--- src/rtl/melody_sequencer.sv ---
// ---------------------------------------------------------------------------
// melody_sequencer
//
// Plays back a packed score held in a synchronous ROM. Each ROM entry is
// {note[3:0], octave[3:0], duration[7:0]}. A note is held for duration beat
// units of TICK_DIV clock cycles each. A duration of zero marks the end of
// the score. This block is the only driver of the pitch_generator
// note/octave inputs.
//
// Ports:
//   clk       system clock
//   rst_n     asynchronous active-low reset
//   start     single-cycle pulse, begins playback at address 0 when idle/done
//   stop      level, aborts playback and returns to idle (highest priority)
//   pause     level, freezes note timing while high during playback
//   loop      level, sampled at the end marker; high restarts from address 0
//   rom_addr  score ROM address
//   rom_data  score ROM entry, valid one cycle after rom_addr
//   note      note value to pitch_generator
//   octave    octave value to pitch_generator
//   gate      high while the tone should be audible
//   busy      high while fetching or playing
//   done      one-cycle pulse when the score ends without looping
// ---------------------------------------------------------------------------
module melody_sequencer #(
    parameter int ADDR_W   = 8,
    parameter int TICK_DIV = 12500000,
    parameter int GAP      = 1250000
) (
    input  logic              clk,
    input  logic              rst_n,
    input  logic              start,
    input  logic              stop,
    input  logic              pause,
    input  logic              loop,
    output logic [ADDR_W-1:0] rom_addr,
    input  logic [15:0]       rom_data,
    output logic [3:0]        note,
    output logic [3:0]        octave,
    output logic              gate,
    output logic              busy,
    output logic              done
);

    localparam int DIV_W = (TICK_DIV > 2) ? $clog2(TICK_DIV) : 1;
    localparam logic [DIV_W-1:0] DIV_TOP = DIV_W'(TICK_DIV - 1);
    localparam logic [DIV_W-1:0] GAP_CNT = DIV_W'(GAP);

    typedef enum logic [2:0] {
        IDLE,
        READ,
        LATCH,
        PLAY,
        DONE
    } state_t;

    state_t            state;
    logic [7:0]        beat_cnt;
    logic [DIV_W-1:0]  div_cnt;
    logic              rest;

    logic [3:0]        rom_note;
    logic [3:0]        rom_octave;
    logic [7:0]        rom_dur;
    logic [DIV_W-1:0]  div_dec;

    // Field split of the ROM word and the next value of the beat divider,
    // pulled out so the state machine below reads in score terms.
    assign rom_note   = rom_data[15:12];
    assign rom_octave = rom_data[11:8];
    assign rom_dur    = rom_data[7:0];
    assign div_dec    = div_cnt - DIV_W'(1);

    // Sequencer state machine. All outputs are registered, so gate is
    // computed from the counter values the next cycle will hold: it drops
    // when those values fall inside the final GAP cycles of the entry, on
    // rests, and for every cycle in which a pause froze the counters.
    // Because GAP is smaller than TICK_DIV, a freshly loaded beat (divider
    // at TICK_DIV-1) can never be inside the gap, so only the rest flag
    // matters on a load or a beat rollover.
    // stop is checked first so it wins over start, pause and end-of-note.
    always_ff @(posedge clk or negedge rst_n) begin
        if (!rst_n) begin
            state    <= IDLE;
            rom_addr <= '0;
            note     <= '0;
            octave   <= '0;
            gate     <= 1'b0;
            busy     <= 1'b0;
            done     <= 1'b0;
            beat_cnt <= '0;
            div_cnt  <= '0;
            rest     <= 1'b0;
        end else begin
            done <= 1'b0;
            if (stop) begin
                state    <= IDLE;
                rom_addr <= '0;
                gate     <= 1'b0;
                busy     <= 1'b0;
                beat_cnt <= '0;
                div_cnt  <= '0;
            end else begin
                case (state)
                    IDLE, DONE: begin
                        gate <= 1'b0;
                        if (start) begin
                            rom_addr <= '0;
                            busy     <= 1'b1;
                            state    <= READ;
                        end else begin
                            busy <= 1'b0;
                        end
                    end
                    READ: begin
                        gate  <= 1'b0;
                        state <= LATCH;
                    end
                    LATCH: begin
                        if (rom_dur == 8'd0) begin
                            gate <= 1'b0;
                            if (loop) begin
                                rom_addr <= '0;
                                state    <= READ;
                            end else begin
                                done  <= 1'b1;
                                busy  <= 1'b0;
                                state <= DONE;
                            end
                        end else begin
                            note     <= rom_note;
                            octave   <= rom_octave;
                            rest     <= (rom_note >= 4'd12);
                            beat_cnt <= rom_dur;
                            div_cnt  <= DIV_TOP;
                            gate     <= (rom_note < 4'd12);
                            state    <= PLAY;
                        end
                    end
                    PLAY: begin
                        if (pause) begin
                            gate <= 1'b0;
                        end else if (div_cnt == '0) begin
                            if (beat_cnt == 8'd1) begin
                                rom_addr <= rom_addr + ADDR_W'(1);
                                gate     <= 1'b0;
                                state    <= READ;
                            end else begin
                                beat_cnt <= beat_cnt - 8'd1;
                                div_cnt  <= DIV_TOP;
                                gate     <= !rest;
                            end
                        end else begin
                            div_cnt <= div_dec;
                            gate    <= !rest &&
                                       !((beat_cnt == 8'd1) && (div_dec < GAP_CNT));
                        end
                    end
                    default: begin
                        gate  <= 1'b0;
                        busy  <= 1'b0;
                        state <= IDLE;
                    end
                endcase
            end
        end
    end

endmodule

--- config.mk ---
export PLATFORM = asap7
export DESIGN_NAME = melody_sequencer
export DESIGN_NICKNAME = d
export VERILOG_FILES = /design/src/rtl/melody_sequencer.sv
export SDC_FILE = /design/constraint.sdc
export NUM_CORES = 1
export LEC_CHECK = 0
export ABC_CLOCK_PERIOD_IN_PS = 356
export BUFFER_PORTS_ARGS = -buffer_cell BUFx4_ASAP7_75t_R
export CORE_ASPECT_RATIO = 0.5
export CORE_MARGIN = 2.5
export CORE_UTILIZATION = 60
export CORNER = BC
export DETAILED_ROUTE_END_ITERATION = 7
export PLACE_DENSITY = 0.92
export SETUP_SLACK_MARGIN = 30.0
export SLEW_MARGIN = 5
export SYNTH_ARGS = -nofsm -noshare
export SYNTH_HDL_FRONTEND = slang
export SYNTH_SLANG_ARGS = --single-unit
--- constraint.sdc ---
# times in ps, capacitances in fF
create_clock -name clk -period 356 [get_ports clk]
set_input_delay 35.6 -clock clk [delete_from_list [all_inputs] [get_ports clk]]
set_output_delay 35.6 -clock clk [all_outputs]
set_load 2 [all_outputs]
==> reports/qor.yml, run 1 <==
logic_synthesis:
  synth_top_cell_by_area: "DFFASRHQNx1"
  async_reset_ff_share_pct: 100
  synth_top_area_share_pct: 38.9
  synth_area_leaders: "DFFASRHQNx1 (39%), AO21x1 (7.8%), AND3x1 (4.9%)"
  synthCells: 396
  synth_seq_cells: 55
  synth.distinct_cells: 40
  ys_seq_area_share_pct: 38.9
  yosysWarnings: 1
  synth_flop_cell: "DFFASRHQNx1"
  syn_avg_cell_area_um2: 0.135
  syn_area_um2: 53.6
drt:
  wl_m4_um: 132
  drt_wl_total_um: 1070
  ant_nets: 0
  vias_per_cell: 7.58
  drc_errors: 0
  wl_per_cell_um: 2.01
  first_pass_iters: 4
  drt-m2-wl_um: 382
  vias: 4030
  drt_iter0_drc: 121
  routed-wl-m3_um: 516
floorplan:
  die_h_um: 11.7
  fp.dieArea_um2: 215
  row_count: 24
  initial_core_util_pct: 62.3
  die_x_um: 18.4
  coreArea_um2: 86.1
  num_io_pins: 41
timing:
  fmax_ghz: 3.37
  period_share_pct: 83.4
  rsz0062_at_grt: "false"
  drv_slew: 0
  slew_headroom_pct: 48.2
  fin_skew_ps: 4.41
  setup_violations: 0
  timing.setup.tns_ps: 0
  finalHoldViolCount: 4
  whs_ps: -1.93
  tightest_slew_ps: 166
  fin_crit_ps: 297
finish:
  seq_area_um2: 20.8
  drive_gt1_share_pct: 27.5
  nets: 505
  final_cell_count_no_fill: 532
  antenna_cells: 0
  area_growth_pct: 13.9
  fillerInstances: 417
  mostFrequentLayoutCells: "DFFASRHQNx1 (55), TIEHIx1 (55), AO21x1 (48)"
  multiInputGateArea_um2: 29.3
placement:
  place_inst: 524
  hpwlAfterDp_um: 802
  io_buffers: 40
  gp_congestion: 0.567
critical_path:
  cp_slowest_cell: "DFFASRHQNx1"
  critPathMaxStageDelay_ps: 63
  start_kind: "register"
  cp.required_ps: 389
  cp-startpoint: "div_cnt[1]$_DFFE_PN0P_"
  timing.rr.start: "div_cnt[1]$_DFFE_PN0P_"
  critPathKind: "reg -> reg"
  cp-end-kind: "register"
  path_cells: "AND5x2 > AND4x2 > AND4x2 > NOR2x1 > NOR3x1 > BUFx3 > AND2x2 > AO21x1"
  timing.rr.end: "beat_cnt[6]$_DFFE_PN0P_"
  r2r_slack_ps: 59
  worstPathMaxFanout: 11
  crit_top_cell: "AND4x2"
  crit_arrival_ps: 330
  reg2regPathDepth: 8
cts:
  clk_pin_slew_worst_paths_ps: 24
  cts_tree: "built"
  cts_setup_buffers: 0
  ctsResizeCount: 0
  cts.path.max_buffers: 2
  cts_hold_buf: 0
  root_buffer: "BUFx4"
  numCtsBuffers: 5
  cts_num_sinks: 55
  clk_latency_ps: 47
  htree_levels: 2
hold_path:
  hp-class: "in -> async"
job:
  maxCapViolCount: 0
global_routing:
  overflow: 0
  grt_pass1_vias: 3566
  grt_usage_pct: 5.93
  grt_pass1_wl_um: 1720
  grt_max_degree: 56
run_status:
  outcome: "finished with violations"
  violations: "negative hold slack"
pwr:
  vdd_ir_drop_max_uv: 4020
  power_density_mw_per_mm2: 15300
  p_leak_nw: 30.5
## how the worst max path moves through the flow
stage	to	slack (ps)	cells after the start
after global routing	div_cnt[15]$_DFFE_PN0P_	52	7
after floorplan	rom_addr[0]$_DFFE_PN0P_	86	8
final	beat_cnt[6]$_DFFE_PN0P_	59	8
after detailed placement	div_cnt[18]$_DFFE_PN0P_	65	7
after CTS	div_cnt[22]$_DFFE_PN0P_	62	7
after global placement	div_cnt[22]$_DFFE_PN0P_	68	7
## registers in the layout, indices dropped and copies added (netlist names)
register / flops
done: 1
busy: 1
state: 3
div_cnt: 24
rest: 1
note: 4
octave: 4
gate: 1
rom_addr: 8
beat_cnt: 8
## per-layer routing
layer,global-route usage (%),share of wire (%)
M5,1.60,3.5
M2,13.7,36
M4,1.60,12
M7,0,0
M3,11.8,48
M6,0,0
## synthesized netlist by cell type (7+ instances only)
master,n
DFFASRHQNx1,55
AO21x1,48
INVx1,41
AND3x1,30
AND2x2,24
AOI21x1,19
OA21x2,19
NAND2x1,18
AND4x1,17
NOR2x1,17
BUFx2,15
OAI21x1,10
OAI22x1,8
XNOR2x2,8
OR3x1,7
## metrics by stage
| stage | total power, mW | hold slack [ps] | cell area [µm²] | worst slack (ps) | utilization (%) |
|---|---|---|---|---|---|
| after floorplan | 0.746 | 18.7 | 56.0 | 86.3 | - |
| after global placement | 0.812 | 41.7 | 60.3 | 68.1 | 70.1 |
| after detailed placement | 0.817 | 41.0 | 60.3 | 65.0 | 70.1 |
| after CTS | 0.934 | 5.31 | 61.1 | 62.5 | 71.0 |
| after global routing | 0.967 | 0.381 | 61.1 | 52.1 | 71.0 |
| final | 0.937 | -1.93 | 61.1 | 58.9 | 71.0 |
## layout make-up
type / count / share of cell area (%)
Clock buffer: 6 / 0.955
Clock inverter: 2 / 0.310
Inverter: 41 / 2.94
Multi-Input combinational cell: 279 / 47.9
Sequential cell: 55 / 34.1
Tap cell: 48 / 2.29
Tie cell: 55 / 3.94
Timing Repair Buffer: 46 / 7.54
## cells by family (layout without fill, tap and decap cells)
group	count (synthesis)	after routing	synth area share [%]
AND/OR/NAND/NOR	139	139	25.3
AO/OA/AOI/OAI	131	131	26.6
buffers and inverters	61	95	6.47
flip-flops	55	55	38.9
XOR/XNOR	9	9	2.69
other	1	55	0.0816
## critical path, delay by kind of cell, from the launching register on
kind,cells,cell delay (ps)
AO/OA/AOI/OAI,1,13
buffers and inverters,1,26
flip-flops,1,63
AND/OR/NAND/NOR,6,178
## power by group
part	internal, mW	switching (mW)	leakage, nW
logic	0.227	0.241	23.9
clock network	0.0420	0.0791	0.571
registers	0.273	0.0747	6.03
Power figures use the tool's default switching activity.
==> run 2: changes to the inputs <==
ABC_CLOCK_PERIOD_IN_PS = 290   (was 356)
clock period = 290 ps   (was 356 ps; I/O delays follow)
==> reports/qor.yml, run 2 (synthesized netlist as in run 1, its figures left out) <==
drt:
  ant_nets: 0
  first_pass_iters: 4
  drt_wl_total_um: 1150
  vias_per_cell: 7.54
  wl_per_cell_um: 2.05
  drt_iter0_drc: 110
  vias: 4238
  drc_errors: 0
floorplan:
  num_io_pins: 41
  coreArea_um2: 86.1
  fp.dieArea_um2: 215
  initial_core_util_pct: 62.3
  die_x_um: 18.4
  row_count: 24
  die_h_um: 11.7
global_routing:
  grt_usage_pct: 6.40
  grt_pass1_vias: 3697
  grt_max_degree: 56
  overflow: 0
  grt_pass1_wl_um: 1840
finish:
  mostFrequentLayoutCells: "DFFASRHQNx1 (55), TIEHIx1 (55), AO21x1 (48)"
  top_register: "div_cnt"
  area_growth_pct: 20.2
  drive_gt1_share_pct: 32.9
  nets: 535
  antenna_cells: 0
  largest_reg_flops: 24
  reg_top3: "div_cnt x24, beat_cnt x8, rom_addr x8"
hold_path:
  hp-class: "in -> async"
critical_path:
  critPathMaxStageDelay_ps: 52
  cp-end-kind: "register"
  crit_top_cell: "AND5x1"
  worstPathMaxFanout: 5
  crit_arrival_ps: 292
  cp.required_ps: 324
  start_kind: "register"
  cp_slowest_cell: "DFFASRHQNx1"
  path_cells: "AND2x2 > AND5x1 > AND4x2 > OR2x6 > AND3x2 > AND5x1 > AO21x1"
  critPathKind: "reg -> reg"
timing:
  period_share_pct: 89.0
  tightest_slew_ps: 157
  fin_skew_ps: 4.54
  rsz0062_at_grt: "false"
  fmax_ghz: 3.87
  drv_slew: 0
  fin_crit_ps: 258
  whs_ps: -2.07
  timing.final.ws_setup_ps: 31.9
  timing.setup.tns_ps: 0
  setup_violations: 0
  finalHoldViolCount: 3
  slew_headroom_pct: 51.0
cts:
  cts_tree: "built"
  cts_num_sinks: 55
  htree_levels: 2
  cts.path.max_buffers: 2
  clk_latency_ps: 48
  numCtsBuffers: 5
  clk_pin_slew_worst_paths_ps: 25
  root_buffer: "BUFx4"
pwr:
  vdd_ir_drop_max_uv: 5240
  p_leak_nw: 33.8
  power_density_mw_per_mm2: 19400
job:
  maxCapViolCount: 0
run_status:
  violations: "negative hold slack"
  outcome: "finished with violations"
placement:
  dpl_worst_slack_ps: 12.8
  io_buffers: 40
  hpwlAfterDp_um: 847
  gp_congestion: 0.533
[run 2: through the flow]
stage                     cells  instance area (µm²)  power, mW  utilization (%)
after global routing        562                 64.5       1.28             74.9
after CTS                   558                 64.0       1.24             74.4
after floorplan             450                 56.0      0.915                -
after global placement      538                 61.7       1.03             71.6
after detailed placement    538                 61.7       1.04             71.6
final                       562                 64.5       1.25             74.9
[run 2: path summary, 6_finish.rpt]
check / start / slack (ps) / cells past startpoint / to
worst min register to register: beat_cnt[7]$_DFFE_PN0P_ / 44 / 1 / beat_cnt[7]$_DFFE_PN0P_
worst max register to register: div_cnt[19]$_DFFE_PN0P_ / 32 / 7 / rom_addr[6]$_DFFE_PN0P_
worst min-delay path: rst_n / -2 / 2 / rom_addr[0]$_DFFE_PN0P_
worst max-delay path: div_cnt[19]$_DFFE_PN0P_ / 32 / 7 / rom_addr[6]$_DFFE_PN0P_
max in group asynchronous: rst_n / 242 / 2 / div_cnt[9]$_DFFE_PN0P_
min in group clk: stop / 2 / 2 / beat_cnt[0]$_DFFE_PN0P_
[run 2: routing by layer]
layer	track usage, %	vias up	wire [µm]
M5	1.56	0	40
M6	0	0	0
M7	0	-	0
M1	-	1581	-
M2	14.9	2254	389
M4	1.51	37	153
M3	12.9	366	570
[run 2: timing repair]
action | in CTS | in global routing
endpoints found under the setup margin | 28 | 8
setup buffers | 9 | 3
gates resized for setup | 3 | 3
hold endpoints to repair | 10 | 1
hold buffers | 3 | 1
pin swaps | 5 | 1
[run 2: critical path: cells and delay by family (launching register included)]
family           cells  cell delay [ps]
AND/OR/NAND/NOR      6              177
flip-flops           1               52
AO/OA/AOI/OAI        1               13
[run 2: final cells by class]
cell class / instances / area, µm²
Timing Repair Buffer: 76 / 7.29
Clock inverter: 2 / 0.423
Inverter: 41 / 1.81
Tie cell: 55 / 2.41
Tap cell: 48 / 1.40
Clock buffer: 6 / 0.744
Sequential cell: 55 / 20.8
Multi-Input combinational cell: 279 / 29.5
Fill cell: 368 / 21.6
[run 2: power breakdown]
part	internal (mW)	switching (mW)	total, mW
logic	0.331	0.339	0.670
clock network	0.0716	0.103	0.174
registers	0.335	0.0689	0.403
